File: src/rtl/axi4_lite_req_arbiter_pkg.sv
// Shared AXI4-Lite arbiter definitions: FSM states, response codes and requester count.
package axi4_lite_req_arbiter_pkg;

  localparam int unsigned NUM_REQ = 2;

  localparam logic [1:0] RESP_OKAY   = 2'b00;
  localparam logic [1:0] RESP_SLVERR = 2'b10;

  typedef enum logic [1:0] {
    ST_IDLE,
    ST_ISSUE,
    ST_WAIT,
    ST_RESP
  } arb_state_e;

  function automatic logic [NUM_REQ-1:0] owner_onehot(input logic idx);
    return idx ? 2'b10 : 2'b01;
  endfunction

endpackage

File: src/rtl/axi4_lite_req_arbiter_rr_arbiter2.sv
// Two-way round-robin selector: the requester that did not own the bus last wins a tie.
module rr_arbiter2
  import axi4_lite_req_arbiter_pkg::*;
(
  input  logic [NUM_REQ-1:0] req,
  input  logic               last,
  output logic               any,
  output logic               winner
);

  always_comb begin
    any    = |req;
    winner = 1'b0;
    if (req == 2'b11) begin
      winner = ~last;
    end else begin
      winner = req[1];
    end
  end

endmodule

File: src/rtl/axi4_lite_req_arbiter.sv
// Arbitrates two AXI4-Lite style requesters onto a single master port, one transaction at a time,
// with direction-qualified completion and a WAIT-state timeout that answers SLVERR.
module axi4_lite_req_arbiter
  import axi4_lite_req_arbiter_pkg::*;
#(
  parameter int unsigned ADDR_WIDTH = 32,
  parameter int unsigned DATA_WIDTH = 32,
  parameter int unsigned TIMEOUT    = 255
) (
  input  logic                           iCLK,
  input  logic                           iRST,
  input  logic [1:0]                     req_VALID,
  input  logic [1:0]                     req_WE,
  input  logic [2*ADDR_WIDTH-1:0]        req_ADDR,
  input  logic [2*DATA_WIDTH-1:0]        req_WDATA,
  input  logic [2*(DATA_WIDTH/8)-1:0]    req_WSTRB,
  output logic [1:0]                     req_GNT,
  output logic [1:0]                     req_DONE,
  output logic [DATA_WIDTH-1:0]          req_RDATA,
  output logic [1:0]                     req_RESP,
  output logic                           write_req,
  output logic                           read_req,
  output logic [ADDR_WIDTH-1:0]          write_addr,
  output logic [DATA_WIDTH-1:0]          write_data,
  output logic [DATA_WIDTH/8-1:0]        write_strb,
  output logic [ADDR_WIDTH-1:0]          read_addr,
  input  logic                           m_WDONE,
  input  logic [1:0]                     m_BRESP,
  input  logic                           m_RDONE,
  input  logic [1:0]                     m_RRESP,
  input  logic [DATA_WIDTH-1:0]          m_RDATA
);

  localparam int unsigned STRB_W = DATA_WIDTH / 8;
  localparam int unsigned CNT_W  = $clog2(TIMEOUT + 1);

  arb_state_e state_q, state_d;

  logic                  last_q;
  logic                  owner_q;
  logic                  txn_we_q;
  logic [ADDR_WIDTH-1:0] txn_addr_q;
  logic [DATA_WIDTH-1:0] txn_wdata_q;
  logic [STRB_W-1:0]     txn_wstrb_q;
  logic [CNT_W-1:0]      cnt_q;
  logic                  early_q;
  logic [1:0]            resp_q;
  logic [DATA_WIDTH-1:0] rdata_q;

  logic                  arb_any;
  logic                  arb_winner;
  logic                  completion;
  logic [CNT_W-1:0]      cnt_inc;
  logic                  timeout_hit;

  rr_arbiter2 u_rr (
    .req    (req_VALID),
    .last   (last_q),
    .any    (arb_any),
    .winner (arb_winner)
  );

  // Only the done strobe matching the latched direction can finish a transaction.
  assign completion  = txn_we_q ? m_WDONE : m_RDONE;
  assign cnt_inc     = cnt_q + 1'b1;
  assign timeout_hit = (cnt_inc == CNT_W'(TIMEOUT));

  always_ff @(posedge iCLK or negedge iRST) begin
    if (!iRST) begin
      state_q <= ST_IDLE;
    end else begin
      state_q <= state_d;
    end
  end

  always_comb begin
    state_d = state_q;
    unique case (state_q)
      ST_IDLE:  if (arb_any) state_d = ST_ISSUE;
      ST_ISSUE: state_d = ST_WAIT;
      ST_WAIT:  if (early_q || completion || timeout_hit) state_d = ST_RESP;
      ST_RESP:  state_d = ST_IDLE;
      default:  state_d = ST_IDLE;
    endcase
  end

  always_ff @(posedge iCLK or negedge iRST) begin
    if (!iRST) begin
      last_q      <= 1'b1;
      owner_q     <= 1'b0;
      txn_we_q    <= 1'b0;
      txn_addr_q  <= '0;
      txn_wdata_q <= '0;
      txn_wstrb_q <= '0;
      cnt_q       <= '0;
      early_q     <= 1'b0;
      resp_q      <= '0;
      rdata_q     <= '0;
    end else begin
      unique case (state_q)
        ST_IDLE: begin
          if (arb_any) begin
            last_q      <= arb_winner;
            owner_q     <= arb_winner;
            early_q     <= 1'b0;
            txn_we_q    <= arb_winner ? req_WE[1] : req_WE[0];
            txn_addr_q  <= arb_winner ? req_ADDR[2*ADDR_WIDTH-1:ADDR_WIDTH]
                                      : req_ADDR[ADDR_WIDTH-1:0];
            txn_wdata_q <= arb_winner ? req_WDATA[2*DATA_WIDTH-1:DATA_WIDTH]
                                      : req_WDATA[DATA_WIDTH-1:0];
            txn_wstrb_q <= arb_winner ? req_WSTRB[2*STRB_W-1:STRB_W]
                                      : req_WSTRB[STRB_W-1:0];
          end
        end
        ST_ISSUE: begin
          cnt_q <= '0;
          // A master that answers in the issue cycle is remembered so WAIT exits at once.
          if (completion) begin
            early_q <= 1'b1;
            resp_q  <= txn_we_q ? m_BRESP : m_RRESP;
            rdata_q <= txn_we_q ? '0 : m_RDATA;
          end
        end
        ST_WAIT: begin
          if (!early_q) begin
            if (completion) begin
              resp_q  <= txn_we_q ? m_BRESP : m_RRESP;
              rdata_q <= txn_we_q ? '0 : m_RDATA;
            end else begin
              cnt_q <= cnt_inc;
              if (timeout_hit) begin
                resp_q  <= RESP_SLVERR;
                rdata_q <= '0;
              end
            end
          end
        end
        default: ;
      endcase
    end
  end

  always_comb begin
    req_GNT   = (state_q != ST_IDLE) ? owner_onehot(owner_q) : '0;
    req_DONE  = (state_q == ST_RESP) ? owner_onehot(owner_q) : '0;
    write_req = (state_q == ST_ISSUE) &&  txn_we_q;
    read_req  = (state_q == ST_ISSUE) && !txn_we_q;
  end

  assign write_addr = txn_addr_q;
  assign read_addr  = txn_addr_q;
  assign write_data = txn_wdata_q;
  assign write_strb = txn_wstrb_q;
  assign req_RDATA  = rdata_q;
  assign req_RESP   = resp_q;

endmodule

File: config.mk
export PLATFORM = asap7
export DESIGN_NAME = axi4_lite_req_arbiter
export DESIGN_NICKNAME = d
export VERILOG_FILES = /design/src/rtl/axi4_lite_req_arbiter_pkg.sv /design/src/rtl/axi4_lite_req_arbiter_rr_arbiter2.sv /design/src/rtl/axi4_lite_req_arbiter.sv
export SDC_FILE = /design/constraint.sdc
export NUM_CORES = 1
export LEC_CHECK = 0
export BUFFER_PORTS_ARGS = -buffer_cell BUFx2_ASAP7_75t_R
export CORE_MARGIN = 0.75
export CORE_UTILIZATION = 35
export CORNER = WC
export DETAILED_ROUTE_END_ITERATION = 8
export PLACE_DENSITY_LB_ADDON = 0.08
export REMOVE_ABC_BUFFERS = 1
export SLEW_MARGIN = 20
export SYNTH_ARGS = -nofsm -noshare
export SYNTH_HDL_FRONTEND = slang
export SYNTH_SLANG_ARGS = --single-unit
export TNS_END_PERCENT = 5
File: constraint.sdc
# times in ps, capacitances in fF
create_clock -name iCLK -period 385 [get_ports iCLK]
set_clock_uncertainty 5 [all_clocks]
set_input_delay 77 -clock iCLK [delete_from_list [all_inputs] [get_ports iCLK]]
set_output_delay 77 -clock iCLK [all_outputs]
set_load 1 [all_outputs]
* Word-level counts from Yosys, hierarchy flattened
Cells that the tools add are included.
Storage, ports and cells: bits in registers 116, output and inout bits 140, bits of input ports 180, word-level logic and storage cells 69
Operators by class: bitwise operators 1, eq/ne operators 11, reduce and logical (&&, ||, !) cells 15, mux-type cells 30, add/sub/neg operators 1
Operators by type and width (number):
- $mux W32 | 7
- $pmux W32 S2 | 1
- $mux W2 | 10
- $mux W8 | 2
- $pmux W8 S2 | 1
- $ne A2 B2 Y1 const B | 5
- $add A8 B1 Y8 const B | 1
- $eq A8 B8 Y1 const B | 1
- $pmux W2 S4 | 1
- $eq A2 B2 Y1 const B | 3
- $reduce_and A3 Y1 | 2
- $reduce_bool A2 Y1 | 3
- $mux W1 | 5
- $mux W4 | 1
- $pmux W2 S2 | 1
- $reduce_and A2 Y1 | 2
- $reduce_and A4 Y1 | 1
- $ne A3 B3 Y1 const B | 1
- $eq A2 B1 Y1 const B | 1
- $logic_and A1 B1 Y1 | 2
- $logic_not A2 Y1 | 1
- $logic_or A1 B1 Y1 | 2
- $pmux W1 S2 | 1
- $reduce_or A2 Y1 | 1
- other kinds (2) | 2

* Logic depth before layout (Yosys ltp)
depth in word-level cells 6, depth in mapped cells 7, mapped depth without buffers 5

* Modules after synthesis
From an unflattened synthesis, not the netlist that was laid out.
Second synthesis, totals: cells, all modules 748, area, all modules 96.418 µm²
By module, submodules not included:
- axi4_lite_req_arbiter | times used 1, sequential area each 43.973 µm², cells an instance 745, area each 96.155 µm²
- rr_arbiter2 | times used 1, sequential area each 0.000 µm², cells an instance 3, area each 0.262 µm²

* Worst setup path after synthesis
Ideal clock, no wire load.
path kind register to register, start point register cnt_q[4], end point register resp_q[0], in the netlist req_RESP[0], slack -58.3 ps, setup time 10.9 ps, arrival time 427.4 ps, cell stages (with the launch flop) 7, period minus slack after synthesis 443.3 ps, required time 369.1 ps, path buffers 2, cells stage by stage DFFASRHQNx1 -> OR4x1 -> OR5x1 -> AO32x1 -> BUFx6f -> AO32x1 -> BUFx3
Between the ends: word-level cells in the longest chain between the ends 4
Ends and longest elaborated chain:
- start: declaration | RTL line axi4_lite_req_arbiter.sv:45 | logic [CNT_W-1:0] cnt_q;
- start signal: assignment | RTL line axi4_lite_req_arbiter.sv:130 | cnt_q <= cnt_inc;
- $add A8 B1 Y8 | RTL line axi4_lite_req_arbiter.sv:65 | assign cnt_inc = cnt_q + 1'b1;
- $eq A8 B8 Y1 | RTL line axi4_lite_req_arbiter.sv:66 | assign timeout_hit = (cnt_inc == CNT_W'(TIMEOUT));
- $ne A3 B3 Y1 (no line)
- $reduce_and A4 Y1 (no line)
- end signal: assignment | RTL line axi4_lite_req_arbiter.sv:120 | resp_q <= txn_we_q ? m_BRESP : m_RRESP;
- end signal: assignment | RTL line axi4_lite_req_arbiter.sv:127 | resp_q <= txn_we_q ? m_BRESP : m_RRESP;
- end: declaration | RTL line axi4_lite_req_arbiter.sv:47 | logic [1:0] resp_q;
No other way between the ends. A chain may end at the register's enable or synchronous reset.

* Final worst setup path
start point register state_q[1], end point output req_DONE[1]
Between the ends: word-level cells in the longest chain between the ends 2
Ends and longest elaborated chain:
- start: declaration | RTL line axi4_lite_req_arbiter.sv:37 | arb_state_e state_q, state_d;
- start signal: assignment | RTL line axi4_lite_req_arbiter.sv:72 | state_q <= state_d;
- $eq A2 B2 Y1 | RTL line axi4_lite_req_arbiter.sv:145 | req_DONE = (state_q == ST_RESP) ? owner_onehot(owner_q) : '0;
- $mux W2 | RTL line axi4_lite_req_arbiter.sv:145
- end: declaration | RTL line axi4_lite_req_arbiter.sv:18 | output logic [1:0] req_DONE,
No other way between the ends.

==> run_results.csv <==
group,metric,value,unit
outcome,status,"finished, violations left",
outcome,violations,"setup timing",
routing,ant_nets,0,
min_path,holdPathStages,3,
sta,min_period,460,ps
critical_path,startpoint,"state_q[1]",
routing,wl,2480,um
logic_synthesis,syn-instance-count,680,
routing,drc,0,
grt,grt_pass1_vias,7292,
cells_and_area,drive_above_1_share,61.0,%
logic_synthesis,synthArstFlopShare,100,%
grt,track_usage,9.44,%
clock_tree,cts_tree,"done",
grt,grt_max_degree,35,
floorplan,die_area,313,um^2
cells_and_area,area_delta_synth_final,46.4,%
critical_path,reg2reg_to,"write_data[29]",
placement,port_buffers,319,
routing,drt_iter0_drc,146,
sta,fmax,2180,MHz
grt,grt_pass1_wl,3800,um
cells_and_area,nNetsFinal,1364,
sta,timing.slew.headroom,69.3,%
critical_path,critical_path_class,"register to output port",
floorplan,pin_count,320,
sta,fin_setup_tns,-3613,ps
sta,fin_crit_sh,119,%
clock_tree,clk_transition_reported_paths,22,ps
sta,fin_ws,-74.7,ps
placement,hpwl,1830,um
routing,avgViaCountPerCell,5.96,
logic_synthesis,synth_cell_types,27,
logic_synthesis,syn_area,91.7,um^2
flow_run,drv_cap,0,
grt,overflow,0,
floorplan,start_util,35.6,%
placement,dp_slack,-28.1,ps
clock_tree,clk_path_buf_depth,2,
critical_path,endpoint_kind,"output port",
floorplan,core,257,um^2
logic_synthesis,yosysSeqAreaShare,48.0,%
critical_path,cp_max_fo,3,
critical_path,critPathArrivalTime,378,ps
critical_path,r2r_slack,-40,ps
min_path,hold_path_class,"input pin to register",
sta,hold_viol_final,0,
logic_synthesis,ys_ff_latch,116,
power,p_leak,1450,nW
sta,finalSetupViolCount,118,
clock_tree,cts_made_buffers,17,
routing,via_count,7840,
min_path,min_delay_worst_endpoint,"req_RDATA[0]",
clock_tree,cts_root_buffer,"BUFx4",
critical_path,ff2ff_path_depth,8,
logic_synthesis,avgSynthCellArea,0.135,um^2
routing,drtPass1Iterations,4,
critical_path,crit-reg2reg-launch,"state_q[1]",
sta,tightest_slew,98.2,ps
logic_synthesis,ys.flop_type,"DFFASRHQNx1",
clock_tree,clock_latency,123,ps
logic_synthesis,synthesis.yosys.warnings,1,
floorplan,dieWidth,17.7,um
floorplan,placementRows,59,
power,vdd_drop_max,6.13,mV
clock_tree,cts-htree-levels,4,
routing,routedWlPerCell,1.89,um
placement,place_congestion,0.550,
clock_tree,cts_sinks,116,
critical_path,cp.required,303,ps
cells_and_area,diodes,0,
floorplan,die_h,17.7,um
min_path,hold_start,"m_RDATA[0]",
sta,rsz0062_at_grt,"yes",
sta,slew_viol_final,0,
critical_path,start_kind,"register",
sta,fin_hold_ws,6.91,ps
power,powerDensity,12600,nW/um^2
==> cell families after synthesis <==
group           count (synthesis)  synth area share (%)
compound gates                127                  16.0
xor+xnor                        1                 0.175
buf+inv                       188                  12.0
flops                         116                  48.0
other cells                     1                0.0477
simple gates                  247                  23.8
==> how the worst max path moves through the flow <==
stage | to | cells after the start | slack (ps)
finish | req_DONE[1] | 5 | -75
global route | req_DONE[1] | 5 | -91
CTS | req_DONE[1] | 5 | -74
detailed placement | req_RESP[0] | 5 | -28
global placement | req_RESP[0] | 5 | -22
floorplan | req_RDATA[0] | 5 | -140
==> worst max-delay path: stages, from the launching register on <==
cell	delay, ps
DFFASRHQNx1	103
BUFx3	43
BUFx6f	26
OR3x1	43
INVx1	14
BUFx3	25
==> per-stage QoR <==
step	cells	power [mW]	cell area, um^2	util, %
6_report	1315	1.69	134	52.2
5_1_grt	1315	1.77	134	52.2
4_1_cts	1285	1.69	131	51.0
3_5_place_dp	1205	1.33	122	47.4
3_3_place_gp	1205	1.32	122	47.4
2_1_floorplan	721	1.02	90.7	-
==> per-layer routing <==
layer | wire length (um) | up-vias | GRT usage [%]
M3 | 1040 | 525 | 16.0
M2 | 977 | 4129 | 21.8
M1 | - | 3030 | -
M6 | 0 | 0 | 0
M7 | 0 | - | 0
M5 | 133 | 0 | 3.85
M4 | 326 | 156 | 5.54
==> what timing repair did <==
item,in CTS,in global routing
hold buffers,39,27
pin swaps,68,38
endpoints found under the hold margin,66,27
gates resized for setup,26,11
setup buffers,9,1
setup endpoints to repair,111,120
==> state kept, by name, summed over array words and instances, names as in the netlist <==
name	count
owner_q	1
cnt_q	8
txn_we_q	1
req_RESP	2
state_q	2
write_strb	4
early_q	1
last_q	1
read_addr	32
req_RDATA	32
write_data	32
==> placed cells by master (no fill, tap or decap), types with 7 or more instances in the layout <==
cell type      n
TIEHIx1      116
AND3x1         7
OA21x2        74
BUFx2        407
BUFx3         13
AO22x2        29
DFFASRHQNx1  116
AND2x2       142
INVx1        113
NAND2x1        7
BUFx10        24
OR3x1         73
BUFx6f        17
==> area by class of cell <==
class / instances / area, um^2
well taps: 118 / 3.44
inverters: 114 / 5.00
multi-input cells: 375 / 37.0
repair buffers: 444 / 34.5
fillers: 1425 / 123
clock inverters: 9 / 0.787
tie cells: 116 / 5.07
clock buffers: 23 / 4.43
flip-flops and latches: 116 / 44.0
==> synthesized netlist by cell type, drive strengths merged (4+ instances only) <==
cell	count	area share [%]
AO32	6	0.76
DFFASRHQN	116	48
AND3	8	0.76
OR3	73	7.0
AO21	4	0.38
NAND2	8	0.76
OA21	74	8.2
OR4	6	0.67
BUF	74	6.6
INV	114	5.4
AO22	32	5.0
AND2	144	14
OAI21	6	0.76
==> where the power goes <==
group	total, mW	internal [mW]	leakage [nW]	switching, mW
combinational	0.880	0.485	1070	0.395
clock	0.321	0.195	103	0.126
sequential	0.492	0.453	279	0.0384
total	1.69	1.13	1450	0.559
Power figures use the tool's default switching activity.
